`config.mk`:
```
export PLATFORM = ihp-sg13g2
export DESIGN_NAME = move_dispatcher
export DESIGN_NICKNAME = d
export VERILOG_FILES = /design/src/rtl/rbot_moves_pkg.sv /design/src/rtl/move_queue.sv /design/src/rtl/move_dispatcher.sv
export SDC_FILE = /design/constraint.sdc
export NUM_CORES = 1
export LEC_CHECK = 0
export ABC_AREA = 1
export ABC_CLOCK_PERIOD_IN_PS = 6400
export BUFFER_PORTS_ARGS = -buffer_cell sg13g2_buf_2
export CAP_MARGIN = 30
export CORE_MARGIN = 20
export CORE_UTILIZATION = 61
export DETAILED_ROUTE_END_ITERATION = 10
export HOLD_SLACK_MARGIN = 0.02
export MAX_ROUTING_LAYER = Metal4
export PLACE_DENSITY = 0.84
export REMOVE_ABC_BUFFERS = 1
export SLEW_MARGIN = 20
export SYNTH_ARGS = -nofsm -noshare
export SYNTH_HDL_FRONTEND = slang
export SYNTH_SLANG_ARGS = --single-unit
```
`constraint.sdc`:
```
create_clock -name clock -period 6.4 [get_ports clock]
set_input_delay 1.28 -clock clock [delete_from_list [all_inputs] [get_ports clock]]
set_output_delay 1.28 -clock clock [all_outputs]
set_load 0.01 [all_outputs]
```
`src/rtl/rbot_moves_pkg.sv`:
```
// Shared definitions for the move dispatch path.
//   - move_t and the move code constants (R..Di = 2..13, MOVE_NONE = 0)
//   - inverse_of(): every valid move's inverse is the code with bit 0 flipped
//   - is_valid_move(): true for codes 2..13
//   - err_code_e: error_code encodings
//   - state_e: dispatcher FSM states (exported on dbg_state)
package rbot_moves_pkg;

  typedef logic [3:0] move_t;

  localparam move_t MOVE_NONE = 4'd0;
  localparam move_t MOVE_R    = 4'd2;
  localparam move_t MOVE_RI   = 4'd3;
  localparam move_t MOVE_U    = 4'd4;
  localparam move_t MOVE_UI   = 4'd5;
  localparam move_t MOVE_F    = 4'd6;
  localparam move_t MOVE_FI   = 4'd7;
  localparam move_t MOVE_L    = 4'd8;
  localparam move_t MOVE_LI   = 4'd9;
  localparam move_t MOVE_B    = 4'd10;
  localparam move_t MOVE_BI   = 4'd11;
  localparam move_t MOVE_D    = 4'd12;
  localparam move_t MOVE_DI   = 4'd13;

  typedef enum logic [1:0] {
    ERR_NONE     = 2'd0,
    ERR_OVERFLOW = 2'd1,
    ERR_BAD_CODE = 2'd2,
    ERR_TIMEOUT  = 2'd3
  } err_code_e;

  typedef enum logic [2:0] {
    ST_IDLE      = 3'd0,
    ST_LOAD      = 3'd1,
    ST_READY     = 3'd2,
    ST_START     = 3'd3,
    ST_WAIT_DONE = 3'd4,
    ST_SETTLE    = 3'd5,
    ST_FAULT     = 3'd6
  } state_e;

  function automatic move_t inverse_of(input move_t m);
    return m ^ 4'd1;
  endfunction

  function automatic logic is_valid_move(input move_t m);
    return (m >= MOVE_R) && (m <= MOVE_DI);
  endfunction

endpackage

```
`src/rtl/move_queue.sv`:
```
// Circular move buffer.
//   clock, reset_n : clock and asynchronous active-low reset (empties the queue)
//   flush          : empty the queue (wins over every other request)
//   push/push_data : append at the tail; ignored when full or when pop_tail is set
//   pop_head       : remove the oldest entry; head shows it
//   pop_tail       : remove the newest entry (inverse cancellation); tail shows it
//   count/full/empty : occupancy
// Only one pop is honoured per cycle; pop_head wins over pop_tail.
module move_queue
  import rbot_moves_pkg::*;
#(
  parameter int DEPTH = 64
) (
  input  logic                       clock,
  input  logic                       reset_n,
  input  logic                       flush,
  input  logic                       push,
  input  move_t                      push_data,
  input  logic                       pop_head,
  input  logic                       pop_tail,
  output move_t                      head,
  output move_t                      tail,
  output logic [$clog2(DEPTH+1)-1:0] count,
  output logic                       full,
  output logic                       empty
);

  localparam int PW = $clog2(DEPTH);
  localparam int CW = $clog2(DEPTH + 1);

  move_t         mem_q [DEPTH];
  logic [PW-1:0] head_q, head_d;
  logic [PW-1:0] tail_q, tail_d;   // next free slot
  logic [CW-1:0] count_q, count_d;
  logic          do_push, do_pop_head, do_pop_tail;

  function automatic logic [PW-1:0] ptr_inc(input logic [PW-1:0] p);
    return (p == PW'(DEPTH - 1)) ? '0 : p + 1'b1;
  endfunction

  function automatic logic [PW-1:0] ptr_dec(input logic [PW-1:0] p);
    return (p == '0) ? PW'(DEPTH - 1) : p - 1'b1;
  endfunction

  assign empty = (count_q == '0);
  assign full  = (count_q == CW'(DEPTH));
  assign count = count_q;
  assign head  = mem_q[head_q];
  assign tail  = mem_q[ptr_dec(tail_q)];

  always_comb begin
    do_pop_head = pop_head && !empty;
    do_pop_tail = pop_tail && !empty && !do_pop_head;
    do_push     = push && !full && !pop_tail;
    head_d      = head_q;
    tail_d      = tail_q;
    count_d     = count_q;
    if (flush) begin
      head_d  = '0;
      tail_d  = '0;
      count_d = '0;
    end else begin
      if (do_pop_head) head_d = ptr_inc(head_q);
      if (do_pop_tail) tail_d = ptr_dec(tail_q);
      if (do_push)     tail_d = ptr_inc(tail_q);
      count_d = count_q + CW'(do_push) - CW'(do_pop_head) - CW'(do_pop_tail);
    end
  end

  always_ff @(posedge clock or negedge reset_n) begin
    if (!reset_n) begin
      head_q  <= '0;
      tail_q  <= '0;
      count_q <= '0;
    end else begin
      head_q  <= head_d;
      tail_q  <= tail_d;
      count_q <= count_d;
    end
  end

  // Storage needs no reset: it is only read while count_q says it is valid.
  always_ff @(posedge clock) begin
    if (do_push && !flush) mem_q[tail_q] <= push_data;
  end

endmodule

```
`src/rtl/move_dispatcher.sv`:
```
// Move dispatcher between the solver and the stepper driver.
//   clock, reset_n     : 25 MHz clock, asynchronous active-low reset
//   moves_in           : packed move codes, nibble i = [4i+3:4i]; must be held
//                        stable for the MAX_MOVES cycles of a load
//   load/go/abort      : one-cycle command pulses
//   next_move          : move code for the stepper, stable until the next start
//   move_start         : one-cycle start pulse to the stepper
//   move_done          : stepper completion, rising edge counts
//   busy               : high in LOAD/START/WAIT_DONE/SETTLE
//   done               : one-cycle pulse when the queue drains normally
//   queued_count       : entries in the queue
//   executed_count     : moves completed since the last load from IDLE
//   error/error_code   : sticky error flag, code of the latest error
//   dbg_state          : current FSM state (state_e encoding)
//
// Stepper handshake: move_start pulses high for one cycle with next_move
// already valid; the stepper signals completion with a low-to-high
// transition on move_done. A move_done level that is already high when the
// dispatcher starts waiting is not a completion; only a new rising edge is.
module move_dispatcher
  import rbot_moves_pkg::*;
#(
  parameter int MAX_MOVES       = 50,
  parameter int DEPTH           = 64,
  parameter int SETTLE_CYCLES   = 250000,
  parameter int TIMEOUT_CYCLES  = 50000000,
  parameter int CANCEL_INVERSES = 1
) (
  input  logic                   clock,
  input  logic                   reset_n,
  input  logic [4*MAX_MOVES-1:0] moves_in,
  input  logic                   load,
  input  logic                   go,
  input  logic                   abort,
  output logic [3:0]             next_move,
  output logic                   move_start,
  input  logic                   move_done,
  output logic                   busy,
  output logic                   done,
  output logic [7:0]             queued_count,
  output logic [7:0]             executed_count,
  output logic                   error,
  output logic [1:0]             error_code,
  output logic [2:0]             dbg_state
);

  localparam int IW      = (MAX_MOVES > 1) ? $clog2(MAX_MOVES) : 1;
  localparam int CNT_MAX = (SETTLE_CYCLES > TIMEOUT_CYCLES) ? SETTLE_CYCLES : TIMEOUT_CYCLES;
  localparam int CW      = $clog2(CNT_MAX + 1);
  localparam int QCW     = $clog2(DEPTH + 1);

  state_e        state_q, state_d;
  logic [IW-1:0] idx_q, idx_d;          // nibble being scanned in LOAD
  logic [CW-1:0] cnt_q, cnt_d;          // watchdog in WAIT_DONE, settle timer in SETTLE
  move_t         next_move_q, next_move_d;
  logic          move_start_q, move_start_d;
  logic          done_q, done_d;
  logic          busy_q, busy_d;
  logic [7:0]    exec_q, exec_d;
  logic          error_q, error_d;
  err_code_e     err_code_q, err_code_d;
  logic          abort_pend_q, abort_pend_d;
  logic          md_q, md_prev_q;
  logic          done_rise;

  move_t          nib;
  logic           q_flush, q_push, q_pop_head, q_pop_tail;
  move_t          q_head, q_tail;
  logic [QCW-1:0] q_count;
  logic           q_full, q_empty;

  move_queue #(.DEPTH(DEPTH)) u_queue (
    .clock     (clock),
    .reset_n   (reset_n),
    .flush     (q_flush),
    .push      (q_push),
    .push_data (nib),
    .pop_head  (q_pop_head),
    .pop_tail  (q_pop_tail),
    .head      (q_head),
    .tail      (q_tail),
    .count     (q_count),
    .full      (q_full),
    .empty     (q_empty)
  );

  assign nib       = moves_in[{idx_q, 2'b00} +: 4];
  assign done_rise = md_q && !md_prev_q;

  always_comb begin
    state_d      = state_q;
    idx_d        = idx_q;
    cnt_d        = cnt_q;
    next_move_d  = next_move_q;
    move_start_d = 1'b0;
    done_d       = 1'b0;
    exec_d       = exec_q;
    error_d      = error_q;
    err_code_d   = err_code_q;
    abort_pend_d = abort_pend_q;
    q_flush      = 1'b0;
    q_push       = 1'b0;
    q_pop_head   = 1'b0;
    q_pop_tail   = 1'b0;

    case (state_q)
      // The queue is always empty here, so go has nothing to do.
      ST_IDLE: begin
        if (load) begin
          state_d    = ST_LOAD;
          idx_d      = IW'(MAX_MOVES - 1);
          q_flush    = 1'b1;
          error_d    = 1'b0;
          err_code_d = ERR_NONE;
          exec_d     = '0;
        end
      end

      ST_LOAD: begin
        if (abort) begin
          q_flush = 1'b1;
          state_d = ST_IDLE;
        end else begin
          if (is_valid_move(nib)) begin
            if ((CANCEL_INVERSES != 0) && !q_empty && (q_tail == inverse_of(nib))) begin
              q_pop_tail = 1'b1;
            end else if (q_full) begin
              error_d    = 1'b1;
              err_code_d = ERR_OVERFLOW;
            end else begin
              q_push = 1'b1;
            end
          end else if (nib != MOVE_NONE) begin
            error_d    = 1'b1;
            err_code_d = ERR_BAD_CODE;
          end
          if (idx_q == '0) state_d = ST_READY;
          else             idx_d   = idx_q - 1'b1;
        end
      end

      ST_READY: begin
        if (abort) begin
          q_flush = 1'b1;
          state_d = ST_IDLE;
        end else if (load) begin
          // Append: queue, error and counts are kept.
          state_d = ST_LOAD;
          idx_d   = IW'(MAX_MOVES - 1);
        end else if (go) begin
          if (!q_empty) begin
            state_d      = ST_START;
            next_move_d  = q_head;
            move_start_d = 1'b1;
          end else begin
            done_d  = 1'b1;
            state_d = ST_IDLE;
          end
        end
      end

      ST_START: begin
        if (abort) begin
          q_flush = 1'b1;
          state_d = ST_IDLE;
        end else begin
          q_pop_head   = 1'b1;
          cnt_d        = '0;
          abort_pend_d = 1'b0;
          state_d      = ST_WAIT_DONE;
        end
      end

      // The move in flight cannot be stopped; abort only takes effect once it ends.
      ST_WAIT_DONE: begin
        if (abort) abort_pend_d = 1'b1;
        if (done_rise) begin
          exec_d = (exec_q == 8'hFF) ? exec_q : exec_q + 8'd1;
          if (abort_pend_q || abort) begin
            q_flush      = 1'b1;
            abort_pend_d = 1'b0;
            state_d      = ST_IDLE;
          end else begin
            cnt_d   = '0;
            state_d = ST_SETTLE;
          end
        end else if (cnt_q == CW'(TIMEOUT_CYCLES - 1)) begin
          error_d      = 1'b1;
          err_code_d   = ERR_TIMEOUT;
          abort_pend_d = 1'b0;
          if (abort_pend_q || abort) begin
            q_flush = 1'b1;
            state_d = ST_IDLE;
          end else begin
            state_d = ST_FAULT;
          end
        end else begin
          cnt_d = cnt_q + 1'b1;
        end
      end

      ST_SETTLE: begin
        if (abort) begin
          q_flush = 1'b1;
          state_d = ST_IDLE;
        end else if (cnt_q == CW'(SETTLE_CYCLES - 1)) begin
          if (!q_empty) begin
            state_d      = ST_START;
            next_move_d  = q_head;
            move_start_d = 1'b1;
          end else begin
            done_d  = 1'b1;
            state_d = ST_IDLE;
          end
        end else begin
          cnt_d = cnt_q + 1'b1;
        end
      end

      ST_FAULT: begin
        if (abort) begin
          q_flush = 1'b1;
          state_d = ST_IDLE;
        end
      end

      default: begin
        q_flush = 1'b1;
        state_d = ST_IDLE;
      end
    endcase

    busy_d = (state_d == ST_LOAD) || (state_d == ST_START) ||
             (state_d == ST_WAIT_DONE) || (state_d == ST_SETTLE);
  end

  always_ff @(posedge clock or negedge reset_n) begin
    if (!reset_n) begin
      state_q      <= ST_IDLE;
      idx_q        <= '0;
      cnt_q        <= '0;
      next_move_q  <= MOVE_NONE;
      move_start_q <= 1'b0;
      done_q       <= 1'b0;
      busy_q       <= 1'b0;
      exec_q       <= '0;
      error_q      <= 1'b0;
      err_code_q   <= ERR_NONE;
      abort_pend_q <= 1'b0;
      md_q         <= 1'b0;
      md_prev_q    <= 1'b0;
    end else begin
      state_q      <= state_d;
      idx_q        <= idx_d;
      cnt_q        <= cnt_d;
      next_move_q  <= next_move_d;
      move_start_q <= move_start_d;
      done_q       <= done_d;
      busy_q       <= busy_d;
      exec_q       <= exec_d;
      error_q      <= error_d;
      err_code_q   <= err_code_d;
      abort_pend_q <= abort_pend_d;
      md_q         <= move_done;
      md_prev_q    <= md_q;
    end
  end

  assign next_move      = next_move_q;
  assign move_start     = move_start_q;
  assign busy           = busy_q;
  assign done           = done_q;
  assign queued_count   = 8'(q_count);
  assign executed_count = exec_q;
  assign error          = error_q;
  assign error_code     = err_code_q;
  assign dbg_state      = state_q;

endmodule

```
==> run_results.csv <==
group,metric,value,unit
outcome,status,"complete, no violations",
sta,skew,0.0117,ns
route,drt_iter0_drc,2141,
clock_network,cts_buffer_depth,3,
place,io_buffers,233,
worst_setup_path,cp.arrival,4.20,ns
worst_setup_path,ff2ff_path_depth,25,
worst_setup_path,cp_slowest_stage_delay,0.44,ns
min_path,hp-start,"md_q",
route,dr_wl_metal3,48.4,mm
worst_setup_path,r2r_start,"idx_q[0]",
route,routedLengthmetal2,43.8,mm
sta,hold_viol_final,0,
sta,min_period_over_period,62.6,%
yosys,ys_ff_latch,331,
job,drv_cap,0,
layout,multiInputGateArea,0.0186,mm2
die,fp.coreArea,0.0631,mm2
die,die_h,293,um
die,rows,66,
clock_network,clk_latency,0.34,ns
route,detail-route-antenna-nets,0,
layout,diodes,0,
grt,grt_antenna_before_repair,0,
worst_setup_path,crit_top_cell,"nand2_1",
layout,final_nets,3773,
sta,drv_fanout,0,
die,die_area,0.0861,mm2
route,wire_per_inst,29.5,um
die,tapCellCount,0,
die,start_util,62.1,%
sta,finalMaxSlewViolations,0,
worst_setup_path,crit_cells,25,
grt,grt_pass1_vias,21831,
worst_setup_path,startpoint,"idx_q[0]",
worst_setup_path,required,6.60,ns
layout,fill_cells,3088,
layout,register_area,0.0162,mm2
sta,fin_setup_tns,0,ns
clock_network,cts_tree,"built",
power_and_ir_drop,peakVddDrop,8.14,mV
clock_network,clock_sinks,331,
sta,slew_headroom,65.7,%
layout,area_growth,13.4,%
yosys,yosysSeqAreaShare,41.4,%
sta,worst_pin_slew,0.860,ns
grt,grtUsageTotal,21.6,%
route,drc,0,
yosys,syn-instance-count,3074,
grt,grt_max_degree,9,
yosys,synth_warnings,1,
route,vias_per_cell,6.51,
worst_setup_path,critical_path_buf_inv_count,5,
place,globalplace.congestion,0.788,
worst_setup_path,crit_slowest_cell,"nor2_1",
die,die_x,293,um
sta,rsz0062_at_grt,"no",
worst_setup_path,end_kind,"register",
yosys,synth_cell_types,37,
yosys,synthTopCellsByArea,"dfrbpq_1 41%, nand2_1 12%, a21oi_1 7.3%",
die,ios,235,
worst_setup_path,startpoint_type,"register",
worst_setup_path,path_delay_family,"simple AND/OR/NAND/NOR gates",
clock_network,clk_pin_slew,0.03,ns
yosys,yosys.area.top_type_share,41.4,%
route,wl_metal4,13.2,mm
sta,fmax,250,MHz
clock_network,root_buffer,"buf_8",
yosys,avgSynthCellArea,12.7,um2
power_and_ir_drop,cellPowerDensity,193,mW/mm2
grt,grt.overflow.total,0,
yosys,synth_area_leader_cell,"dfrbpq_1",
worst_setup_path,reg2reg_slack,2.40,ns
route,first_pass_iters,5,
place,place.detailed.hpwl,82.5,mm
sta,period_needed,4.00,ns
yosys,syn_area,0.0392,mm2
worst_setup_path,crit_type,"register to register",
power_and_ir_drop,p_leak,1.41,uW
worst_setup_path,critical_path.endpoint,"u_queue.mem_q[23][2]",
clock_network,post-cts-setup-buffers,0,
worst_setup_path,r2r_end,"u_queue.mem_q[23][2]",
layout,drive_gt1_share,9.38,%
clock_network,cts_inserted_buffers,51,
route,vias,23236,
worst_setup_path,worstPathMaxFanout,8,
sta,setup_viol,0,
sta,whs,0.226,ns
min_path,min_path_type,"register to register",
clock_network,cts_resized,0,
grt,grt_pass1_wl,157,mm
clock_network,postCtsHoldBufs,0,
clock_network,cts_max_level,3,
route,drt_wl_total,105,mm
worst reg2reg max path, delay by kind of cell, from the launching register on:
family          cells  stage delay (ns)
compound gates      2             0.12
buf+inv             5             0.92
flops               1             0.27
simple gates       18             2.55
report_power, final:
| part | switching, uW | total (uW) | internal (uW) |
|---|---|---|---|
| combinational | 2200 | 3160 | 950 |
| clock | 637 | 1850 | 1210 |
| sequential | 238 | 3560 | 3320 |
layout make-up:
type / count / area share, %
Clock buffer: 58 / 5.48
Inverter: 288 / 3.66
Tie cell: 257 / 4.20
Timing Repair Buffer: 444 / 8.21
Sequential cell: 331 / 36.5
Multi-Input combinational cell: 2194 / 41.9
layer usage:
layer | part of all wire [%] | GRT usage, % | vias to the layer above
Metal5 | 0 | - | -
Metal3 | 46 | 25.2 | 1751
Metal2 | 42 | 35.9 | 10529
Metal1 | - | - | 10956
Metal4 | 12 | 2.57 | 0
worst min-delay path by stage:
stage	end	slack, ns	cells after the start
global route	md_prev_q	0.24	0
finish	md_prev_q	0.23	0
CTS	md_prev_q	0.23	0
detailed placement	md_prev_q	0.22	0
global placement	md_prev_q	0.22	0
floorplan	md_prev_q	0.19	0
Yosys cell counts, drive strengths merged:
library cell and n:
o21ai 262, a21oi 315, nor2 395, nand2b 69, and3 2, tiehi 1, a22oi 48, xnor2 11
a21o 6, nand2 684, buf 259, nor4 10, dfrbpq 331, nand3 182, or3 1, inv 288
xor2 1, nand4 12, or2 1, mux2 6, a221oi 51, nor3 61, tielo 1, nand3b 6
and2 4, nor2b 67
logic make-up after synthesis:
kind of cell / share of synthesized area (%)
AO/OA/AOI/OAI: 16.8
XOR/XNOR: 0.445
buffers and inverters: 11.0
flip-flops: 41.4
multiplexers: 0.278
other: 0.0371
AND/OR/NAND/NOR: 30.0
metrics by stage:
| stage | cell area [um2] | instances | util [%] | power, uW | worst slack (ns) |
|---|---|---|---|---|---|
| final | 44400 | 3572 | 70.4 | 8560 | 2.40 |
| after global routing | 44400 | 3572 | 70.4 | 8930 | 2.07 |
| after CTS | 44400 | 3572 | 70.4 | 8450 | 2.51 |
| after detailed placement | 42000 | 3514 | 66.5 | 6600 | 2.27 |
| after global placement | 42000 | 3514 | 66.5 | 6520 | 2.30 |
| after floorplan | 38300 | 3070 | - | 5320 | 2.29 |
state kept, by name (all words and copies together), names as in the netlist, 2 cells and up:
register        cells
cnt_q              26
u_queue.count       7
executed_count      8
u_queue.head_q      6
u_queue.tail_q      6
error_code          2
next_move           4
idx_q               6
dbg_state           3
u_queue.mem_q     256
cells in the final DEF (no fill, tap or decap), types with 2 or more instances in the layout:
cell type / instances
a221oi_1: 51
nor2b_2: 3
nand2_2: 13
xnor2_1: 11
nor4_1: 10
a21o_1: 6
nand2_1: 671
o21ai_1: 262
nor2_1: 386
a22oi_1: 48
inv_1: 271
and2_1: 4
nor2_2: 9
nor3_1: 60
buf_2: 233
a21oi_1: 314
inv_4: 8
nor2b_1: 64
buf_8: 9
buf_1: 211
nand4_1: 12
dfrbpq_1: 331
and3_1: 2
nand3b_1: 6
buf_16: 49
nand3_1: 182
mux2_1: 6
tiehi: 256
inv_2: 9
nand2b_1: 69
(Power assumes the default switching activity.)
